### src/rtl/bus_timer_resp.sv
// Memory-mapped prescaled 32-bit timer with compare match, overflow flags and irq.
// Bus responder: combinational decode/read, single-cycle full-word writes.
module bus_timer_resp #(
   parameter logic [31:0] BASE_ADDR = 32'h0000_1000,
   parameter int unsigned PSC_W     = 16
) (
   input  logic        clk,
   input  logic        reset,
   input  logic        busWe,
   input  logic [31:0] busAddr,
   input  logic [31:0] busWData,
   output logic [31:0] busRData,
   output logic        hit,
   output logic        irq
);

   localparam logic [2:0] OFF_CTRL   = 3'd0;
   localparam logic [2:0] OFF_PRESC  = 3'd1;
   localparam logic [2:0] OFF_CMP    = 3'd2;
   localparam logic [2:0] OFF_CNT    = 3'd3;
   localparam logic [2:0] OFF_STATUS = 3'd4;

   logic [2:0]       ctrl_q,  ctrl_d;
   logic [PSC_W-1:0] presc_q, presc_d;
   logic [31:0]      cmp_q,   cmp_d;
   logic [31:0]      cnt_q,   cnt_d;
   logic             match_q, match_d;
   logic             ovf_q,   ovf_d;
   logic [PSC_W-1:0] psc_q,   psc_d;
   logic             irq_q,   irq_d;

   logic [2:0] off;
   logic       wr;
   logic       wr_ctrl, wr_presc, wr_cmp, wr_cnt, wr_status;
   logic       en, tick, cnt_eq_cmp, cnt_max;
   logic       set_match, set_ovf;
   logic       clr_match, clr_ovf;
   logic       unused_addr;

   assign unused_addr = ^busAddr[1:0];

   assign hit = (busAddr[31:5] == BASE_ADDR[31:5]);
   assign off = busAddr[4:2];
   assign wr  = busWe & hit;

   assign wr_ctrl   = wr & (off == OFF_CTRL);
   assign wr_presc  = wr & (off == OFF_PRESC);
   assign wr_cmp    = wr & (off == OFF_CMP);
   assign wr_cnt    = wr & (off == OFF_CNT);
   assign wr_status = wr & (off == OFF_STATUS);

   assign en         = ctrl_q[0];
   assign tick       = en & (psc_q == presc_q);
   assign cnt_eq_cmp = (cnt_q == cmp_q);
   assign cnt_max    = (cnt_q == 32'hFFFF_FFFF);

   assign set_match = tick & cnt_eq_cmp;
   assign set_ovf   = tick & ~cnt_eq_cmp & cnt_max;
   assign clr_match = wr_status & busWData[0];
   assign clr_ovf   = wr_status & busWData[1];

   always_comb begin
      ctrl_d  = ctrl_q;
      presc_d = presc_q;
      cmp_d   = cmp_q;
      psc_d   = psc_q;
      cnt_d   = cnt_q;

      if (wr_ctrl)  ctrl_d  = busWData[2:0];
      if (wr_presc) presc_d = busWData[PSC_W-1:0];
      if (wr_cmp)   cmp_d   = busWData;

      // psc restarts on a PRESC write so the new divider takes effect cleanly
      if (wr_presc || !en || tick) psc_d = '0;
      else                         psc_d = psc_q + PSC_W'(1);

      if (tick) begin
         if (cnt_eq_cmp)   cnt_d = ctrl_q[1] ? 32'd0 : cnt_q + 32'd1;
         else if (cnt_max) cnt_d = 32'd0;
         else              cnt_d = cnt_q + 32'd1;
      end
      if (wr_cnt) cnt_d = busWData;

      // hardware set beats a same-edge write-1-to-clear
      match_d = set_match | (match_q & ~clr_match);
      ovf_d   = set_ovf   | (ovf_q   & ~clr_ovf);

      irq_d = ctrl_q[2] & (match_q | ovf_q);
   end

   always_ff @(posedge clk or negedge reset) begin
      if (!reset) begin
         ctrl_q  <= '0;
         presc_q <= '0;
         cmp_q   <= '0;
         cnt_q   <= '0;
         match_q <= 1'b0;
         ovf_q   <= 1'b0;
         psc_q   <= '0;
         irq_q   <= 1'b0;
      end else begin
         ctrl_q  <= ctrl_d;
         presc_q <= presc_d;
         cmp_q   <= cmp_d;
         cnt_q   <= cnt_d;
         match_q <= match_d;
         ovf_q   <= ovf_d;
         psc_q   <= psc_d;
         irq_q   <= irq_d;
      end
   end

   assign irq = irq_q;

   always_comb begin
      busRData = 32'd0;
      if (hit) begin
         case (off)
            OFF_CTRL:   busRData = {29'd0, ctrl_q};
            OFF_PRESC:  busRData = 32'(presc_q);
            OFF_CMP:    busRData = cmp_q;
            OFF_CNT:    busRData = cnt_q;
            OFF_STATUS: busRData = {30'd0, ovf_q, match_q};
            default:    busRData = 32'd0;
         endcase
      end
   end

endmodule

### config.mk
export PLATFORM = asap7
export DESIGN_NAME = bus_timer_resp
export DESIGN_NICKNAME = d
export VERILOG_FILES = /design/src/rtl/bus_timer_resp.sv
export SDC_FILE = /design/constraint.sdc
export NUM_CORES = 1
export LEC_CHECK = 0
export ABC_AREA = 1
export BUFFER_PORTS_ARGS = -buffer_cell BUFx2_ASAP7_75t_R
export CAP_MARGIN = 10
export CELL_PAD_IN_SITES_DETAIL_PLACEMENT = 0
export CELL_PAD_IN_SITES_GLOBAL_PLACEMENT = 2
export CORE_UTILIZATION = 39
export CORNER = BC
export CTS_CLUSTER_DIAMETER = 15
export DETAILED_ROUTE_END_ITERATION = 10
export PLACE_DENSITY = 0.79
export SETUP_SLACK_MARGIN = 30.0
export SLEW_MARGIN = 15
export SYNTH_ARGS = -nofsm -noshare
export SYNTH_HDL_FRONTEND = slang
export SYNTH_SLANG_ARGS = --single-unit
### constraint.sdc
# times in ps, capacitances in fF
create_clock -name clk -period 276 [get_ports clk]
set_input_delay 55.2 -clock clk [delete_from_list [all_inputs] [get_ports clk]]
set_output_delay 55.2 -clock clk [all_outputs]
set_load 10 [all_outputs]
# Word-level counts from Yosys, hierarchy flattened
# Index checks and enable logic that the tools add are counted.
[word_totals]
ff_bits = 102
inputBits = 67
wordCells = 52
[op_classes]
addsub = 2
n_eq_ne = 8
mux = 8
bitwise_logic = 21
n_reduce_logical = 5
[op_table]
columns = ["cell", "n"]
rows = [
  ["2-to-1 mux 32 bit", 6],
  ["case mux 32 bit (5 select lines)", 1],
  ["adder 32 x 1 -> 32 bit, second input constant", 1],
  ["equality test 32 bit", 1],
  ["equality test 32 bit, second input constant", 1],
  ["equality test 27 x 8 -> 1 bit, second input constant", 1],
  ["adder 16 x 1 -> 16 bit, second input constant", 1],
  ["equality test 16 bit", 1],
  ["2-to-1 mux 16 bit", 1],
  ["AND 1 bit", 15],
  ["equality test 3 x 2 -> 1 bit, second input constant", 2],
  ["equality test 3 x 1 -> 1 bit, second input constant", 1],
  ["equality test 3 bit, second input constant", 1],
  ["logical NOT 3 bit", 1],
  ["inverter 1 bit", 3],
  ["bitwise OR 1 bit", 3],
  ["logical OR 1 bit", 2],
  ["nonzero test 2 bit", 1],
  ["logical NOT 1 bit", 1],
]

# Longest topological paths before layout
# Gate-level depths: netlist (run 1).
[logic_depth]
depth_word = 7
mapped_depth = 12
depth_no_buf = 12

# Worst setup path after synthesis (run 1)
# No wires, ideal clock.
[synth_path]
path_kind = "input to output"
startpoint = "input port busAddr[5]"
endpoint = "output port busRData[26]"
arrival_time_ps = 207.3
t_required_ps = 220.8
path_slack_ps = 13.5
stages = 9
cell_sequence = "NOR2x2 INVx1 NOR2x1 AND2x2 NAND2x1 NOR2x2 OA21x2 BUFx2 AND2x2"
[synth_via]
elab_chain_cells = 2
[synth_rtl]
columns = ["element", "line_no", "text"]
rows = [
  ["start, declared", "10", "input logic [31:0] busAddr,"],
  ["equality test 27 x 8 -> 1 bit", "42", "assign hit = (busAddr[31:5] == BASE_ADDR[31:5]);"],
  ["net hit", "13", "output logic hit,"],
  ["2-to-1 mux 32 bit", "117", "if (hit) begin"],
  ["end, declared", "12", "output logic [31:0] busRData,"],
]
# The timed path passes the listed nets, and every way through them passes these cells.

# Final worst setup path (run 1)
[layout_path]
startpoint = "input port busAddr[7]"
endpoint = "output port busRData[14]"
[layout_via]
elab_chain_cells = 2
[layout_rtl]
columns = ["element", "line_no"]
rows = [
  ["equality test 27 x 8 -> 1 bit", "42"],
  ["2-to-1 mux 32 bit", "117"],
]
# Every way passes these cells.

==> impl_results.md, run 1 <==
- Max-Cap Viols: 0
- Pwr Total: 0.794 mW
- Skew-Pair Late Insertion Delay: 54 ps
- Final ANT Viol Nets: 0
- WL/cell: approximately 2.1 µm
- Drt pass-1 iters: 4
- Synth cell types: 36
- Headroom to the max-slew limit: a little over a fifth
- Total I/O pin count: 101
- Leak: 108 nW
- IO Port Bufs: slightly below 100
- CTS sink count: 102
- Flops & latches, synth: 102
- Place WS: between 1.5 and 2 ps
- Synthesized instance count: roughly 1,000
- CP Class: input pin to primary output
- Peak VDD IR: 2490 µV
- CTS Buf Count: 9
- Mapped cell area: approximately 130 µm²
- Share of layout cells above drive strength 1: 30.7%
- Number of global-route vias before repair: 8,323
- Vias: just over 9,000
- CP Max Fanout: 8
- Worst Tran Pin Value: 250 ps
- Post-DP HPWL: 2.17 mm
- Starting DRT DRC Count: 192
- Setup WS post-layout: 12.9 ps
- Setup crit start kind: input pin
- RSZ-0062 raised after global routing: yes
- Die Wd: approximately 20 µm
- Pwr Density: 5000 nW/µm²
- Avg Synthesized Cell Area: about 0.12 µm²
- Starting Density: 39.4%
- Synth area leader: DFFASRHQNx1
- DP Cell Count: approximately 1,400
- R2R depth: 13
- DR vias/cell: 6.36
- Number of diodes: 0
- Root Buffer Master: BUFx4
- Rows: 66
- Die footprint: around 400 µm²
- Hold crit path type: input pin to async pin
- Final std cells w/o fill: 1,437
- Worst Skew: 6.64 ps
- Crit path capture type: primary output
- Maximum number of pins on one net before global-route repair: 74
- DRT M2 WL: 1.28 mm
- First-pass GRT wire length: 4.48 mm
- Clk buf depth: 2
- Layout fillers: between 1,500 and 2,000
- GP Congestion: approximately 0.57
- Final Max Tran Viols: 0
- Status: complete, no violations
- Worst hold-check slack: ~9.5 ps
- Final WL: 2.96 mm
- Clock-pin slew of the registers on the worst-case setup and hold paths: around 24 ps
- Nets: 1,367
- Synth area leaders: DFFASRHQNx1 (31%), NOR2x1 (14%), NAND2x1 (10%), XOR2x2 (6.0%), INVx1 (5.1%)
- Worst R2R Setup Slack: approximately 28 ps
- Global Route Usage Sum: 8.89%
- F_max: 3800 MHz
- Worst Path Required: 221 ps
- Top-area cell type share of the netlist area: between 30% and 40%
- # DRC: 0
- Total grt overflow: 0
- Final critical-path required period: 263 ps
- R2R Path End: cnt_q[14]
- H-tree depth: 3
- Die height: approximately 20 µm
- M4 WL: 179 µm
- CTS tree: built
- Core area: around 320 µm²
- Post-synthesis sequential area ratio: 30.7%
- Routed length on M3: 1.41 mm
- Ys flop type: DFFASRHQNx1
- Setup TNS Final: 0 ps
- # setup viols final: 0
- YS warnings: 1
- Multi-input gate area: 78.6 µm²
- Ys async rst share: 100%
- Start of the worst register-to-register path: cnt_q[0]
- Arr. time, crit path: 208 ps
- Reg area: 38.7 µm²
- Part of the cycle the worst path needs: about 95%
- Final hold vios: 0
- Synthesis-to-finish area growth: 25.9%
## cell usage after synthesis (4+ instances only)
library cell,number
NOR2x1,204
DFFASRHQNx1,102
NOR2x2,8
NAND3x1,11
AND2x2,39
OAI21x1,28
AND3x1,42
BUFx6f,11
AO21x1,67
XOR2x2,47
INVx2,4
AND4x1,6
NAND2x2,6
BUFx2,20
OR4x1,4
BUFx3,14
AO32x1,5
INVx1,147
AOI21x1,35
AO22x1,30
OA21x2,10
NAND2x1,144
XNOR2x2,32
## state kept, by name, summed over array words and instances (netlist names)
register,flops
cmp_q,32
cnt_q,32
presc_q,16
psc_q,16
ctrl_q,3
irq,1
match_q,1
ovf_q,1
## worst max path at each step
stage           startpoint  slack, ps            to
4_1_cts         busAddr[6]         15  busRData[12]
2_1_floorplan   busAddr[5]         19   busRData[0]
5_1_grt         busAddr[5]          9  busRData[12]
6_report        busAddr[7]         13  busRData[14]
3_5_place_dp   busAddr[10]          2  busRData[12]
3_3_place_gp    busAddr[4]          1  busRData[30]
## final cells by class
cell class | count | area share, %
Clock buffer | 10 | 0.726
Clock inverter | 6 | 0.524
Inverter | 152 | 4.34
Multi-Input combinational cell | 731 | 49.5
Sequential cell | 102 | 24.4
Tap cell | 132 | 2.43
Tie cell | 102 | 2.81
Timing Repair Buffer | 202 | 15.3
## critical path: stages
cell     delay (ps)
BUFx4f           11
INVx3             4
NAND2x1           7
NOR2x1           11
AND2x4           16
NAND2x2           9
NOR2x2            8
OA21x2           24
BUFx6f           21
AND2x4           20
BUFx12f          14
## report_power, final
group	internal, mW	switching [mW]	leakage (nW)
clock network	0.122	0.224	1.40
logic	0.0432	0.0704	95.5
registers	0.334	0.0000000155	10.8
## placed cells by master, fill, tap and decap left out, types with 10 or more instances in the layout
master       count
OA21x2          10
AND2x2          12
AO22x1          30
BUFx3           80
BUFx6f          41
INVx1          140
NAND3x1         11
BUFx2           44
BUFx4f          11
XOR2x2          47
AO21x1          67
AND3x1          40
NOR2x2          18
OAI21x1         28
TIEHIx1        102
NAND2x2         17
XNOR2x2         32
AOI21x1         35
DFFASRHQNx1    102
NAND2x1        133
AND2x4          28
NOR2x1         194
BUFx12f         25
## cells by family (layout without fill, tap and decap cells)
family | count (synthesis) | count (layout) | share of synthesized area (%)
and+or+nand+nor | 473 | 473 | 34.6
xor gates and xnor gates | 82 | 82 | 10.5
buffers and inverters | 201 | 370 | 9.24
other | 1 | 102 | 0.0347
AOI/OAI and AO/OA | 176 | 176 | 15.0
DFF | 102 | 102 | 30.7
## timing repair
item                                   in CTS  in global routing
setup buffers                              16                 38
setup endpoints to repair                  39                 64
hold buffers                                0                  0
pin swaps                                  44                 42
endpoints found under the hold margin       0                  0
gates resized for setup                   182                 35
cloned                                      4                  3
## through the flow
stage	utilization [%]	cell area, µm²
2_1_floorplan	-	132
3_5_place_dp	44.7	143
3_3_place_gp	44.7	143
5_1_grt	49.7	159
6_report	49.7	159
4_1_cts	47.9	153
## routing by layer
| layer | track usage [%] | part of all wire, % | vias to the layer above |
|---|---|---|---|
| M3 | 17.1 | 47 | 336 |
| M6 | 0 | 0 | 0 |
| M5 | 2.27 | 3.3 | 0 |
| M4 | 1.86 | 6.0 | 79 |
| M2 | 22.1 | 43 | 5103 |
| M1 | - | - | 3625 |
| M7 | 0 | 0 | - |
Power figures use the tool's default switching activity.
==> run 2: changes to the inputs <==
--- a/config.mk
+++ b/config.mk
@@ -14,6 +14,7 @@
 export CORNER = BC
 export CTS_CLUSTER_DIAMETER = 15
 export DETAILED_ROUTE_END_ITERATION = 10
+export HOLD_SLACK_MARGIN = 10.0
 export PLACE_DENSITY = 0.79
 export SETUP_SLACK_MARGIN = 30.0
 export SLEW_MARGIN = 15
==> impl_results.md, run 2 (same netlist as run 1, synthesis figures left out) <==
- Status: complete, no violations
- Nets: 1,368 (+0.073%)
- Worst Path Required: 221 ps (about the same)
- Vias: 9,164 (+0.23%)
- RSZ-0062 raised after global routing: yes
- Die Wd: 20.0 µm (unchanged)
- Setup WS post-layout: 12.9 ps (-0.0115 ps)
- IO Port Bufs: 98 (unchanged)
- H-tree depth: 3 (unchanged)
- CP Class: input pin to primary output
- Drt pass-1 iters: 4 (unchanged)
- GP Congestion: 0.573 (unchanged)
- Setup TNS Final: 0 ps (unchanged)
- Post-DP Area: 143 µm² (unchanged)
- Final Max Tran Viols: 0 (unchanged)
- Starting DRT DRC Count: 192 (unchanged)
- Synthesis-to-finish area growth: 26.0% (about the same)
- DRT M2 WL: 1.27 mm (-0.94%)
- Pwr Density: 5010 nW/µm² (+0.11%)
- Place WS: 1.75 ps (unchanged)
- Headroom to the max-slew limit: 22.9% (+1.1 points)
- First-pass GRT wire length: 4.48 mm (unchanged)
- Worst Skew: 6.69 ps (+0.0586 ps)
- Top Registers: cmp_q x32, cnt_q x32
- M4 WL: 190 µm (+6.1%)
- Clk buf depth: 2 (unchanged)
- Skew-Pair Late Insertion Delay: 54 ps (about the same)
- Core area: 319 µm² (unchanged)
- Post-route cell area: 159 µm² (about the same)
- Leak: 108 nW (about the same)
- Crit path capture type: primary output
- # setup viols final: 0 (unchanged)
- DP Cell Count: 1,360 (unchanged)
- Final WL: 2.96 mm (about the same)
- Part of the cycle the worst path needs: 95.3% (about the same)
- CP Max Fanout: 8 (unchanged)
- Number of global-route vias before repair: 8,323 (unchanged)
- Total grt overflow: 0 (unchanged)
- CTS sink count: 102 (unchanged)
- Root Buffer Master: BUFx4
- Post-DP HPWL: 2.17 mm (unchanged)
- Die height: 20.0 µm (unchanged)
- Max-Cap Viols: 0 (unchanged)
- Hold crit path type: input pin to flip-flop
- Routed length on M3: 1.41 mm (about the same)
- Clock-pin slew of the registers on the worst-case setup and hold paths: 26 ps (+2 ps)
- CTS Buf Count: 9 (unchanged)
- DR vias/cell: 6.37 (+0.16%)
- Number of diodes: 0 (unchanged)
- Final hold vios: 0 (unchanged)
- CTS tree: built
- Final ANT Viol Nets: 0 (unchanged)
- Arr. time, crit path: 208 ps (about the same)
- Total I/O pin count: 101 (unchanged)
- Worst Tran Pin Value: 247 ps (-3.54 ps)
- Starting Density: 39.4% (unchanged)
- Layout fillers: 1,806 (+0.17%)
- Most frequent cells in the layout: NOR2x1 (194), INVx1 (140), NAND2x1 (133)
- F_max: 3800 MHz (about the same)
- Final std cells w/o fill: 1,438 (+0.070%)
- Maximum number of pins on one net before global-route repair: 74 (unchanged)
- Die footprint: 399 µm² (unchanged)
- Setup crit start kind: input pin
- Final critical-path required period: 263 ps (+0.0115 ps)
- Share of layout cells above drive strength 1: 30.7% (+0.053 points)
- Commonest non-fill, non-tap cell in the layout: NOR2x1
- Global Route Usage Sum: 8.89% (unchanged)
- Peak VDD IR: 2500 µV (+0.20%)
- WL/cell: 2.06 µm (-0.10%)
- Rows: 66 (unchanged)
- # DRC: 0 (unchanged)
## run 2: changes by cell type in the layout (fill, tap and decap cells not counted)
| cell | previous run | this run |
|---|---|---|
| BUFx2 | 44 | 45 |
## run 2: path summary, 6_finish.rpt
kind / start / cells after the start / end / slack (ps)
max reg2reg: cnt_q[0] / 13 / cnt_q[14] / 27
min reg2reg: match_q / 3 / match_q / 48
min: busWData[8] / 3 / cnt_q[8] / 15
max: busAddr[7] / 11 / busRData[14] / 13
max in group asynchronous: reset / 3 / psc_q[14] / 176
min in group asynchronous: reset / 3 / cnt_q[25] / 21
## run 2: layer usage
| layer | up-vias | GRT usage, % | part of all wire [%] |
|---|---|---|---|
| M7 | - | 0 | 0 |
| M6 | 0 | 0 | 0 |
| M5 | 0 | 2.27 | 3.3 |
| M4 | 79 | 1.86 | 6.4 |
| M3 | 341 | 17.1 | 47 |
| M2 | 5117 | 22.1 | 43 |
| M1 | 3627 | - | - |
## run 2: power breakdown
part	switching (mW)	internal [mW]	leakage (nW)	total [mW]
sequential	0.0000000153	0.334	10.8	0.334
clock	0.225	0.122	1.40	0.347
combinational	0.0704	0.0435	95.6	0.114
## run 2: critical path: stages
cell and delay [ps]:
BUFx4f 11, INVx3 4, NAND2x1 7, NOR2x1 11, AND2x4 16, NAND2x2 9
NOR2x2 8, OA21x2 24, BUFx6f 21, AND2x4 20, BUFx12f 14
## run 2: layout make-up
cell class                 count  area (µm²)  area share (%)
multi-input combinational    731        78.6            49.5
sequential                   102        38.7            24.4
timing repair buffer         203        24.3            15.3
inverter                     152        6.88            4.34
tie                          102        4.46            2.81
tap                          132        3.85            2.42
clock buffer                  10        1.15           0.726
clock inverter                 6       0.831           0.524
## run 2: stage by stage
step | hold WS (ps) | util, % | total power [mW]
6_report | 15.3 | 49.7 | 0.795
2_1_floorplan | 38.3 | - | 0.393
4_1_cts | 13.8 | 47.9 | 0.797
3_3_place_gp | 47.3 | 44.7 | 0.446
5_1_grt | 12.6 | 49.7 | 0.821
3_5_place_dp | 47.3 | 44.7 | 0.446
## run 2: timing repair
action                                  CTS  global route
pin swaps                                44            42
gates cloned                              4             3
endpoints found under the hold margin     0             1
setup buffers                            16            38
gates resized for setup                 182            35
endpoints found under the setup margin   39            64
hold buffers                              0             1
==> run 3: changes to the inputs <==
--- a/config.mk
+++ b/config.mk
@@ -10,12 +10,13 @@
 export CAP_MARGIN = 10
 export CELL_PAD_IN_SITES_DETAIL_PLACEMENT = 0
 export CELL_PAD_IN_SITES_GLOBAL_PLACEMENT = 2
-export CORE_UTILIZATION = 39
+export CORE_ASPECT_RATIO = 1.2
+export CORE_UTILIZATION = 26
 export CORNER = BC
 export CTS_CLUSTER_DIAMETER = 15
 export DETAILED_ROUTE_END_ITERATION = 10
 export HOLD_SLACK_MARGIN = 10.0
-export PLACE_DENSITY = 0.79
+export PLACE_DENSITY = 0.56
 export SETUP_SLACK_MARGIN = 30.0
 export SLEW_MARGIN = 15
 export SYNTH_ARGS = -nofsm -noshare
==> impl_results.md, run 3 (same netlist as run 1, synthesis figures left out) <==
- CP Class: input pin to primary output
- Worst Skew: 3.58 ps (-3.11 ps)
- Worst Tran Pin Value: 106 ps (-140 ps)
- Number of global-route vias before repair: 8,566 (+2.9%)
- Number of diodes: 0 (unchanged)
- Hold crit path type: input pin to async pin
- CP Cell Sequence: BUFx4f > NOR2x1 > AND2x2 > AND2x4 > NAND2x2 > NOR2x2 > OA21x2 > BUFx12f > OA21x2 > BUFx6f
- Leak: 106 nW (-1.2%)
- Commonest non-fill, non-tap cell in the layout: NOR2x1
- Crit path capture type: primary output
- Setup crit start kind: input pin
- Clock-pin slew of the registers on the worst-case setup and hold paths: 15 ps (-12 ps)
- Final critical-path required period: 270 ps (+6.91 ps)
- Final std cells w/o fill: 1,485 (+3.3%)
- Status: complete, no violations
- Starting Density: 26.2% (-13 points)
- Headroom to the max-slew limit: 66.8% (+44 points)
- Top Registers: cmp_q x32, cnt_q x32
- Setup TNS Final: 0 ps (unchanged)
- Post-route cell area: 160 µm² (+0.57%)
- Skew-Pair Late Insertion Delay: 45 ps (-9 ps)
- Die Wd: 22.1 µm (+11%)
- Final hold vios: 0 (unchanged)
- Worst R2R Setup Slack: 35 ps (+8 ps)
- R2R Path End: cnt_q[27]
- Root Buffer Master: BUFx8
- Worst Path Required: 221 ps (about the same)
- Hold buffers post-CTS: 0 (unchanged)
- WL/cell: 2.25 µm (+9.0%)
- Crit path from: busAddr[8]
- F_max: 3700 MHz (-2.6%)
- Core area: 481 µm² (+51%)
- Max-Cap Viols: 0 (unchanged)
- Arr. time, crit path: 215 ps (+7 ps)
- Rows: 89 (+35%)
- Die footprint: 577 µm² (+45%)
- Pwr Total: 0.898 mW (+13%)
- CP Max Fanout: 8 (unchanged)
- DP Cell Count: 1,431 (+5.2%)
- Global Route Usage Sum: 7.12% (-1.8 points)
- CTS sink count: 102 (unchanged)
- Post-DP HPWL: 2.55 mm (+18%)
- Maximum number of pins on one net before global-route repair: 40 (-46%)
- Crit path top cell by count: OA21x2
- Clk buf depth: 2 (unchanged)
- Peak VDD IR: 2870 µV (+15%)
- Drt pass-1 iters: 4 (unchanged)
- Pwr Density: 5630 nW/µm² (+12%)
- Setup WS post-layout: 6.00 ps (-6.91 ps)
- GP Congestion: 0.536 (-6.4%)
- Most frequent cells in the layout: NOR2x1 (196), NAND2x1 (142), INVx1 (142)
- CTS tree: built
- RSZ-0062 raised after global routing: yes
- R2R depth: 11 (-2)
- Total grt overflow: 0 (unchanged)
- Total I/O pin count: 101 (unchanged)
- Vias: 9,087 (-0.84%)
- Part of the cycle the worst path needs: 97.8% (+2.5 points)
- Final Max Tran Viols: 0 (unchanged)
- Synthesis-to-finish area growth: 26.7%
- Place WS: -3.73 ps (-5.48 ps)
- Final ANT Viol Nets: 0 (unchanged)
- # DRC: 0 (unchanged)
- Starting DRT DRC Count: 102 (-47%)
- Post-DP Area: 146 µm² (+2.4%)
- Nets: 1,370 (+0.15%)
- Die height: 26.1 µm (+31%)
- IO Port Bufs: 98 (unchanged)
- CTS Buf Count: 9 (unchanged)
- H-tree depth: 3 (unchanged)
- First-pass GRT wire length: 4.93 mm (+10%)
- Final WL: 3.34 mm (+13%)
- Slowest-stage cell, CP: OA21x2
- # setup viols final: 0 (unchanged)
- Start of the worst register-to-register path: cnt_q[11]
- Share of layout cells above drive strength 1: 29.8% (-0.94 points)
- Worst path max stage delay: 31 ps (+7 ps)
- DR vias/cell: 6.12 (-4.0%)
[run 3: cell types whose count changed in the layout (fill, tap and decap cells not counted), moves of 3 or more]
cell and change:
BUFx4 -9, NAND2x1 +9, NAND2x2 -9, BUFx2 -6, BUFx8 +11, BUFx6f -17
BUFx3 +22, INVx5 -3
[run 3: report_power, final]
part | switching [mW] | internal (mW)
clock | 0.209 | 0.233
sequential | 0.0000000161 | 0.336
combinational | 0.0724 | 0.0473
total | 0.282 | 0.616
[run 3: stage by stage]
stage / utilization (%) / hold slack, ps
2_1_floorplan: - / 38.3
5_1_grt: 33.2 / 13.5
6_report: 33.2 / 15.9
4_1_cts: 32.0 / 12.0
3_5_place_dp: 30.4 / 47.8
3_3_place_gp: 30.4 / 48.0
[run 3: how the worst max path moves through the flow]
stage | end | cells after the start | slack, ps
2_1_floorplan | busRData[0] | 9 | 19
6_report | busRData[12] | 10 | 6
5_1_grt | busRData[12] | 11 | 0.5
3_5_place_dp | busRData[10] | 11 | -4
4_1_cts | busRData[12] | 11 | 5
3_3_place_gp | busRData[10] | 11 | -4
[run 3: final cells by class]
type	instances	area, µm²
fill	2446	322
multi-input combinational	731	77.9
sequential	102	38.7
timing repair buffer	205	24.0
inverter	152	6.84
tap	178	5.19
tie	102	4.46
clock buffer	13	2.39
clock inverter	2	0.146
[run 3: repair_timing]
| item | in CTS | in global routing |
|---|---|---|
| setup buffers | 9 | 26 |
| endpoints found under the hold margin | 0 | 0 |
| endpoints found under the setup margin | 46 | 60 |
| pin swaps | 14 | 36 |
| gates resized for setup | 129 | 65 |
| gates cloned | 2 | 2 |
[run 3: layer usage]
layer,vias to the layer above,wire (µm),global-route usage [%]
M5,2,104,2.09
M4,85,133,1.38
M6,0,0,0
M2,5071,1410,16.2
M7,-,0,0
M3,297,1690,14.9
M1,3632,-,-
[run 3: critical path: cells and delay by family]
family	cells	cell delay (ps)
buffers and inverters	3	46
AND/OR/NAND/NOR	5	52
AO/OA/AOI/OAI	2	52
